File: config.mk
export PLATFORM = asap7
export DESIGN_NAME = uart_mem_bridge
export DESIGN_NICKNAME = d
export VERILOG_FILES = /design/src/rtl/uart_mem_bridge.sv
export SDC_FILE = /design/constraint.sdc
export NUM_CORES = 1
export LEC_CHECK = 0
export ABC_AREA = 1
export ABC_CLOCK_PERIOD_IN_PS = 350
export BUFFER_PORTS_ARGS = -buffer_cell BUFx2_ASAP7_75t_R
export CAP_MARGIN = 20
export CORE_ASPECT_RATIO = 1.5
export CORE_MARGIN = 3
export CORE_UTILIZATION = 49
export CORNER = TC
export CTS_BUF_LIST = BUFx4_ASAP7_75t_R
export DETAILED_ROUTE_END_ITERATION = 10
export GPL_TIMING_DRIVEN = 0
export MAX_ROUTING_LAYER = M5
export PLACE_DENSITY = 0.75
export SETUP_SLACK_MARGIN = 10.0
export SLEW_MARGIN = 15
export SYNTH_ARGS = -nofsm -noshare
export SYNTH_HDL_FRONTEND = slang
export SYNTH_SLANG_ARGS = --single-unit
File: constraint.sdc
# times in ps, capacitances in fF
create_clock -name clk -period 350 [get_ports clk]
set_input_delay 52.5 -clock clk [delete_from_list [all_inputs] [get_ports clk]]
set_output_delay 52.5 -clock clk [all_outputs]
set_load 1 [all_outputs]
File: src/rtl/uart_mem_bridge.sv
// Executes decoded UART packets against instruction/data memory; read data
// is returned to the byte transmitter MSB-first, writes optionally acknowledged.
module uart_mem_bridge #(
  parameter int         ADDR_BITS      = 9,
  parameter int         MEM_RD_LATENCY = 1,
  parameter bit         WRITE_ACK      = 1'b1,
  parameter logic [7:0] ACK_BYTE       = 8'hA5
) (
  input  logic                 clk,
  input  logic                 reset,
  input  logic                 rx_done,
  input  logic [31:0]          rx_data,
  input  logic [ADDR_BITS-1:0] rx_addr,
  input  logic                 rx_mem_type,
  input  logic                 rx_rw_flag,
  output logic                 mem_sel,
  output logic [ADDR_BITS-1:0] mem_addr,
  output logic [31:0]          mem_wdata,
  output logic                 mem_we,
  output logic                 mem_re,
  input  logic [31:0]          mem_rdata,
  output logic [7:0]           tx_data,
  output logic                 tx_start,
  input  logic                 tx_busy,
  output logic                 busy,
  output logic                 cmd_drop
);

  // state     | meaning
  // IDLE      | waiting for a packet
  // WRITE     | mem_we strobe cycle
  // READ_REQ  | mem_re strobe cycle, arm latency counter
  // READ_WAIT | count down read latency, capture mem_rdata at terminal count
  // SEND      | wait for transmitter idle, issue tx_start
  // TX_GAP    | let the transmitter raise tx_busy
  // TX_WAIT   | wait for byte done, shift to next byte or finish
  typedef enum logic [2:0] {
    IDLE, WRITE, READ_REQ, READ_WAIT, SEND, TX_GAP, TX_WAIT
  } state_t;

  localparam logic [2:0] RD_LAT = 3'(MEM_RD_LATENCY);

  state_t      state;
  logic [31:0] shift_q;
  logic [2:0]  byte_cnt;
  logic [2:0]  byte_tgt;
  logic [2:0]  wait_cnt;

  always_ff @(posedge clk) begin
    if (reset) begin
      state     <= IDLE;
      shift_q   <= '0;
      byte_cnt  <= '0;
      byte_tgt  <= '0;
      wait_cnt  <= '0;
      mem_sel   <= 1'b0;
      mem_addr  <= '0;
      mem_wdata <= '0;
      mem_we    <= 1'b0;
      mem_re    <= 1'b0;
      tx_data   <= '0;
      tx_start  <= 1'b0;
      busy      <= 1'b0;
      cmd_drop  <= 1'b0;
    end else begin
      mem_we   <= 1'b0;
      mem_re   <= 1'b0;
      tx_start <= 1'b0;
      // Packets arriving mid-operation (including the exit cycle) are discarded
      cmd_drop <= rx_done && (state != IDLE);
      case (state)
        IDLE: begin
          if (rx_done) begin
            mem_sel   <= rx_mem_type;
            mem_addr  <= rx_addr;
            mem_wdata <= rx_data;
            byte_cnt  <= '0;
            busy      <= 1'b1;
            if (rx_rw_flag) begin
              mem_we <= 1'b1;
              state  <= WRITE;
            end else begin
              mem_re <= 1'b1;
              state  <= READ_REQ;
            end
          end
        end
        WRITE: begin
          if (WRITE_ACK) begin
            shift_q  <= {ACK_BYTE, 24'h000000};
            byte_tgt <= 3'd1;
            state    <= SEND;
          end else begin
            busy  <= 1'b0;
            state <= IDLE;
          end
        end
        READ_REQ: begin
          wait_cnt <= RD_LAT;
          state    <= READ_WAIT;
        end
        READ_WAIT: begin
          if (wait_cnt == 3'd1) begin
            wait_cnt <= '0;
            shift_q  <= mem_rdata;
            byte_tgt <= 3'd4;
            state    <= SEND;
          end else begin
            wait_cnt <= wait_cnt - 3'd1;
          end
        end
        SEND: begin
          if (!tx_busy) begin
            tx_data  <= shift_q[31:24];
            tx_start <= 1'b1;
            state    <= TX_GAP;
          end
        end
        TX_GAP: state <= TX_WAIT;
        TX_WAIT: begin
          if (!tx_busy) begin
            shift_q  <= {shift_q[23:0], 8'h00};
            byte_cnt <= byte_cnt + 3'd1;
            if (byte_cnt + 3'd1 == byte_tgt) begin
              busy  <= 1'b0;
              state <= IDLE;
            end else begin
              state <= SEND;
            end
          end
        end
        default: begin
          busy  <= 1'b0;
          state <= IDLE;
        end
      endcase
    end
  end

endmodule
---- Word level (Yosys, flattened, before mapping) ----
Cells that the tools add are included.
storage, ports and cells
  output and inout port bits .............. 55
  latch bits .............................. 0
  bits in read-only memories .............. 0
  bits of input ports ..................... 79
  bits in writable memories ............... 0
  memories ................................ 0
  flip-flop bits (word level) ............. 99
  word-level logic and storage cells ...... 74
cells by class
  reductions and logical operators ........ 17
  magnitude comparators ................... 0
  mux-type cells .......................... 23
  eq/ne operators ......................... 13
  $mul .................................... 0
  shift-type cells ........................ 0
  add/subtract/negate cells ............... 2
  bitwise gates (word level) .............. 5
  div/mod/pow operators ................... 0
operators with widths
  kind                                                                count
  32-bit one-hot mux with 3 select lines                              1
  32-bit 2-to-1 mux                                                   2
  3-bit 2-to-1 mux                                                    8
  3-bit one-hot mux with 7 select lines                               1
  3-bit one-hot mux with 2 select lines                               3
  2-bit != test, second input constant                                5
  3-bit == test, second input constant                                3
  4-bit AND reduction                                                 2
  3-bit by 1-bit == test with 1-bit output, second input constant     2
  3-bit by 2-bit == test with 1-bit output, second input constant     2
  1-bit 2-to-1 mux                                                    6
  2-bit AND reduction                                                 3
  3-bit AND reduction                                                 2
  2-bit nonzero test                                                  3
  3-bit nonzero test                                                  2
  1-bit NOT                                                           5
  5-bit OR reduction                                                  1
  3-bit by 1-bit adder with 3-bit output, second input constant       1
  3-bit == test                                                       1
  3-bit zero test                                                     1
  1-bit one-hot mux with 3 select lines                               1
  3-bit OR reduction                                                  1
  3-bit by 1-bit subtractor with 3-bit output, second input constant  1
  2-bit 2-to-1 mux                                                    1
  other kinds (2)                                                     2

---- Depth between registers and ports, before layout ----
Gate-level depths: netlist (run 1).
  depth after elaboration ................. 5
  mapped depth ............................ 10
  depth with buffers taken out ............ 7

---- Worst setup path before layout (run 1) ----
No wires, ideal clock.
  kind .................................... register to register
  from .................................... reg state[0]
  to ...................................... reg shift_q[20]
  stages on the path, launching flop included .. 10
  setup time .............................. 18.7 ps
  slack ................................... 74.3 ps
  data arrival time ....................... 257.1 ps
  path buffers ............................ 2
  data required time ...................... 331.3 ps
  path through ............................ DFFHQNx1 > INVx3 > AND3x2 > NAND2x2 > AND2x4 > NAND2x2 > BUFx12f > BUFx6f > NOR2x1 > NOR2x2
between the ends
  longest elaborated chain between the ends .. 3
RTL lines
  element                                                                 RTL line  text
  start, declared                                                         43        state_t state;
  start signal, assigned                                                  51        state <= IDLE;
  start signal, assigned                                                  81        state <= WRITE;
  start signal, assigned                                                  84        state <= READ_REQ;
  3-bit by 2-bit == test with 1-bit output, or another cell as far along  71        case (state)
  2-bit != test (no source line) or 3-bit nonzero test (tied branches)    -
  3-bit AND reduction (no source line)                                    -
  end signal, assigned                                                    90        shift_q <= {ACK_BYTE, 24'h000000};
  end signal, assigned                                                    105       shift_q <= mem_rdata;
  end signal, assigned                                                    122       shift_q <= {shift_q[23:0], 8'h00};
  end, declared                                                           44        logic [31:0] shift_q;
Several ways; a longest one is shown, not always the timed one.
A chain may end at the register's enable or synchronous reset.

---- Final worst setup path (run 1) ----
  from .................................... reg state[0]
  to ...................................... reg shift_q[9]
The elaborated chain is that of the path after synthesis.

==> impl_metrics.yaml, run 1 <==
status:
  status: "finished clean"
cts:
  cts_root_buf: "BUFx4"
  clock_latency_ps: 65
  path_clk_slew_ps: 28
  cts_made_buffers: 9
  holdBufCountCts: 0
  cts_buffer_depth: 2
  htreeDepth: 3
  clkSinkCount: 98
  cts_tree: "built"
  cts_resized: 0
  cts_post_setup_buffers_inserted: 0
floorplanning:
  die_area_sq_um: 319
  rows: 52
  core_sq_um: 134
  io_pins: 134
  die_height_microns: 20.4
  die_x_microns: 15.6
  start_util_pct: 50.7
cells_and_area:
  drive_above_1_share_pct: 47.5
  syn_to_final_growth_pct: 20.8
  final_nets: 758
  fill_cells: 700
  ff_latch_area_sq_um: 28.6
  instances_no_fill: 788
  multi_input_area_sq_um: 31.2
  antenna-diode-count: 0
synthesis:
  synth_common_cells: "DFFHQNx1 (98), INVx1 (97), OA21x2 (86)"
  mappedNetlistArea_sq_um: 68.0
  synthesis.nets: 615
  synth-seq-cells: 98
  yosysTopAreaCell: "DFFHQNx1"
  synthFlopType: "DFFHQNx1"
  synthCells: 536
  ys_top_cells_by_area: "DFFHQNx1 (42%), OA21x2 (13%), INVx1 (6.2%)"
  yosysSeqAreaShare_pct: 42.0
  synth_area_per_cell_sq_um: 0.127
  synth.most_common_cell: "DFFHQNx1"
  synth_compound_area_share_pct: 28.5
  ys_types: 29
  async_flop_share_pct: 0
  synth_xor_area_share_pct: 0
  yosys.area_share.simple_pct: 17.4
  synth_top_area_share_pct: 42.0
  synth_comb_area_leader: "compound AO/OA/AOI/OAI gates"
  yosysWarnings: 1
  yosys.area_share.adder_pct: 0
global_route:
  grt_pass1_vias: 4623
  grt_usage_pct: 7.98
  grt_max_degree: 16
  grt_pass1_wl_microns: 2490
  grt.overflow.total: 0
run:
  cap_violations: 0
routing:
  wire_per_inst_microns: 2.07
  vias: 4842
  drtAntennaViolNets: 0
  first_pass_iters: 4
  avgViaCountPerCell: 6.14
  wl_microns: 1630
  first_iter_violations: 86
  route.detailed.drc: 0
setup_path:
  max_stage_delay_ps: 79
  critPathCaptureType: "flip-flop"
  required_ps: 404
  start_kind: "flip-flop"
  crit_fanout: 10
  crit_path_frequent_cell: "NAND2x2"
  critical_path_class: "flip-flop to flip-flop"
  path_cells: "INVx3, AND3x2, NAND2x2, AND2x4, NAND2x2, BUFx12f, BUFx6f, NOR2x1, NOR2x2"
  r2r_setup_slack_ps: 50
  cp.arrival_ps: 354
  slowest_stage: "DFFHQNx1"
power:
  leakagePower_nw: 74.9
  powerDensity_mw_per_mm2: 18100
  power_w: 0.00149
  ir_worst_vdd_mv: 5.63
sta:
  grt_setup_unrepaired: "false"
  fin_ws_ps: 49.5
  fmax_ghz: 3.33
  finalCriticalPeriod_ps: 300
  fin_crit_sh_pct: 85.8
  slew_headroom_pct: 78.3
  worst_slew_pin_slew_ps: 69.3
  slew_viol_final: 0
  hold_viol: 0
  finalSetupTns_ps: 0
  skew_ps: 4.32
  setup_viol: 0
placement:
  numPlacedInstances: 772
  place_ws_ps: 54.9
  dp_hpwl_microns: 1350
  routabilityCongestion: 0.595
  numPortBuffers: 132
hold_path:
  min_path_type: "primary input to flip-flop"
[power breakdown]
| part | total (W) | switching, W | internal [W] |
|---|---|---|---|
| clock network | 0.000170 | 0.000108 | 0.0000622 |
| registers | 0.000575 | 0.0000498 | 0.000526 |
| logic | 0.000743 | 0.000397 | 0.000346 |
| total | 0.00149 | 0.000555 | 0.000934 |
[sequential cells by signal (all words and copies together) (netlist names), 2 cells and up]
signal,count
shift_q,32
mem_addr,9
wait_cnt,3
byte_cnt,3
tx_data,8
state,3
mem_wdata,32
byte_tgt,2
[placed cells by master, fill, tap and decap left out, drive strengths merged]
master and n:
BUF 181, INV 105, DFFHQN 98, OA21 86, NOR2 51, NAND2 32, AO21 30, AOI21 22
AO32 20, AND3 15, OAI21 14, OA211 10, OR3 9, AND2 6, NOR3 2, AO22 1
OR2 1, OR4 1
[routing by layer]
metal / GRT usage [%] / wire length [microns] / vias to the layer above
M7: - / 0 / -
M6: - / 0 / 0
M5: 1.85 / 75 / 0
M4: 3.90 / 208 / 55
M3: 11.6 / 718 / 237
M2: 12.7 / 627 / 2529
M1: - / - / 2021
[layout make-up]
type                       instances  share of cell area (%)
tap                              104                    3.69
sequential                        98                    34.8
inverter                         100                    5.45
clock buffer                      11                    1.37
buffer                            38                    4.60
timing repair buffer             132                    11.7
clock inverter                     5                   0.444
multi-input combinational        300                    38.0
[path summary, 6_finish.rpt]
check	cells past startpoint	start	endpoint
worst max-delay path	9	state[0]	shift_q[9]
worst min-delay path	2	rx_rw_flag	mem_we
worst max register to register	9	state[0]	shift_q[9]
worst min register to register	1	shift_q[26]	shift_q[26]
[worst max-delay path: cells and delay by family, from the launching register on]
family,cells,cell delay (ps)
buffers and inverters,3,75
and+or+nand+nor,6,129
DFF,1,79
[kinds of logic after synthesis]
family	Yosys count
compound gates	183
buf+inv	138
flops	98
simple gates	117
[stage by stage]
stage | instance area (sq um) | hold slack (ps) | utilization (%)
6_report | 82.2 | 5.91 | 61.2
5_1_grt | 82.2 | 1.98 | 61.2
4_1_cts | 82.2 | 3.60 | 61.2
3_5_place_dp | 80.7 | 53.2 | 60.1
3_3_place_gp | 80.7 | 53.1 | 60.1
2_1_floorplan | 68.0 | 51.4 | -
Note: power is estimated with default switching activity, not from simulation.
==> run 2: changes to the inputs <==
BUFFER_PORTS_ARGS = -buffer_cell BUFx3_ASAP7_75t_R   (was -buffer_cell BUFx2_ASAP7_75t_R)
CORE_UTILIZATION = 40   (was 49)
PLACE_DENSITY = not set   (was 0.75)
==> impl_metrics.yaml, run 2 (synthesis gave the netlist of run 1 again) <==
sta:
  setup_viol: 0
  slew_headroom_pct: 76.0
  hold_viol: 0
  finalCriticalPeriod_ps: 302
  skew_ps: 5.40
  slew_viol_final: 0
  fmax_ghz: 3.31
  finalSetupTns_ps: 0
  fin_crit_sh_pct: 86.2
  grt_setup_unrepaired: "false"
  worst_slew_pin_slew_ps: 76.9
cts:
  cts_made_buffers: 9
  path_clk_slew_ps: 34
  clkSinkCount: 98
  cts_root_buf: "BUFx4"
  htreeDepth: 3
  clock_latency_ps: 67
  cts_buffer_depth: 2
  cts_tree: "built"
  cts_resized: 0
routing:
  vias: 4917
  wl_m2_microns: 710
  m4_length_microns: 199
  wire_per_inst_microns: 2.15
  m3_length_microns: 760
  drtAntennaViolNets: 0
  avgViaCountPerCell: 6.10
  wl_microns: 1740
  first_pass_iters: 4
  route.detailed.drc: 0
  first_iter_violations: 89
cells_and_area:
  drive_above_1_share_pct: 48.0
  top_regs: "mem_wdata (32), shift_q (32), mem_addr (9)"
  antenna-diode-count: 0
  instances_no_fill: 806
  final_common_cell: "BUFx3"
  fin_area_sq_um: 85.7
  syn_to_final_growth_pct: 26.0
  final_nets: 764
  layout_common_cells: "BUFx3 (134), DFFHQNx1 (98), INVx1 (97)"
global_route:
  grt.overflow.total: 0
  grt_max_degree: 19
  grt_pass1_vias: 4750
  grt_usage_pct: 7.33
  grt_pass1_wl_microns: 2630
floorplanning:
  die_x_microns: 16.6
  rows: 58
  start_util_pct: 41.0
  die_height_microns: 22.0
  die_area_sq_um: 366
  core_sq_um: 166
  io_pins: 134
setup_path:
  slowest_stage: "DFFHQNx1"
  path_cells: "INVx3, AND3x2, NAND2x2, AND2x4, NAND2x2, BUFx12f, BUFx6f, NOR2x1, NOR2x2"
  cp.arrival_ps: 356
  max_stage_delay_ps: 81
  required_ps: 405
  start_kind: "flip-flop"
  crit_buf_inv: 3
  path_delay_family: "simple AND/OR/NAND/NOR gates"
  crit_fanout: 10
  critical_path_class: "flip-flop to flip-flop"
  critPathCaptureType: "flip-flop"
  crit_path_frequent_cell: "NAND2x2"
placement:
  numPlacedInstances: 784
  placed_cell_area_sq_um: 82.9
  routabilityCongestion: 0.589
  numPortBuffers: 132
  dp_hpwl_microns: 1430
status:
  status: "finished clean"
power:
  ir_worst_vdd_mv: 6.17
  leakagePower_nw: 81.0
  powerDensity_mw_per_mm2: 17900
  power_w: 0.00154
hold_path:
  min_path_type: "primary input to flip-flop"
run:
  cap_violations: 0
run 2: cell count changes in the layout (fill, tap and decap cells not counted):
cell	previous run	this run
INVx2	2	0
CKINVDCx6p67	0	2
INVx5	1	2
CKINVDCx5p33	0	1
BUFx2	161	35
BUFx4	11	9
BUFx3	2	134
run 2: path summary, 6_finish.rpt:
path / from / endpoint / slack, ps / depth (start not counted)
setup / recovery: state[0] / shift_q[21] / 48 / 9
hold / removal: mem_rdata[6] / shift_q[6] / 3 / 3
setup reg to reg: state[0] / shift_q[21] / 48 / 9
hold reg to reg: shift_q[31] / shift_q[31] / 52 / 1
run 2: cell type report:
class                           count  area (sq um)
Fill cell                         916          80.1
Multi-Input combinational cell    300          31.2
Sequential cell                    98          28.6
Timing Repair Buffer              138          12.0
Inverter                          100          4.48
Buffer                             38          3.78
Tap cell                          116          3.38
Clock inverter                      7          1.37
Clock buffer                        9         0.919
run 2: through the flow:
step                      hold slack (ps)  utilization [%]  setup slack [ps]
after floorplan                      51.4                -              74.3
after global placement               53.4             50.0              51.7
after detailed placement             54.2             50.0              50.6
after CTS                           0.485             51.5              49.3
after global routing                0.452             51.7              38.4
final                                2.88             51.7              48.3
run 2: routing by layer:
metal | GRT usage [%] | vias to the layer above | part of all wire (%)
M7 | - | - | 0
M6 | - | 0 | 0
M5 | 1.62 | 0 | 3.7
M4 | 3.29 | 50 | 11
M3 | 10.7 | 236 | 44
M2 | 11.9 | 2598 | 41
M1 | - | 2033 | -
run 2: what timing repair did:
action | CTS | global route
hold endpoints to repair | 2 | 4
hold buffers | 2 | 4
setup buffers | 0 | 0
run 2: worst min-delay path: cells and delay by family:
family / cells / cell delay (ps)
AND/OR/NAND/NOR: 1 / 11
buffers and inverters: 1 / 14
AO/OA/AOI/OAI: 1 / 10
run 2: power by group:
part | internal [W] | total, W | switching (W)
Clock | 0.0000605 | 0.000189 | 0.000128
Combinational | 0.000373 | 0.000773 | 0.000400
Sequential | 0.000525 | 0.000575 | 0.0000501
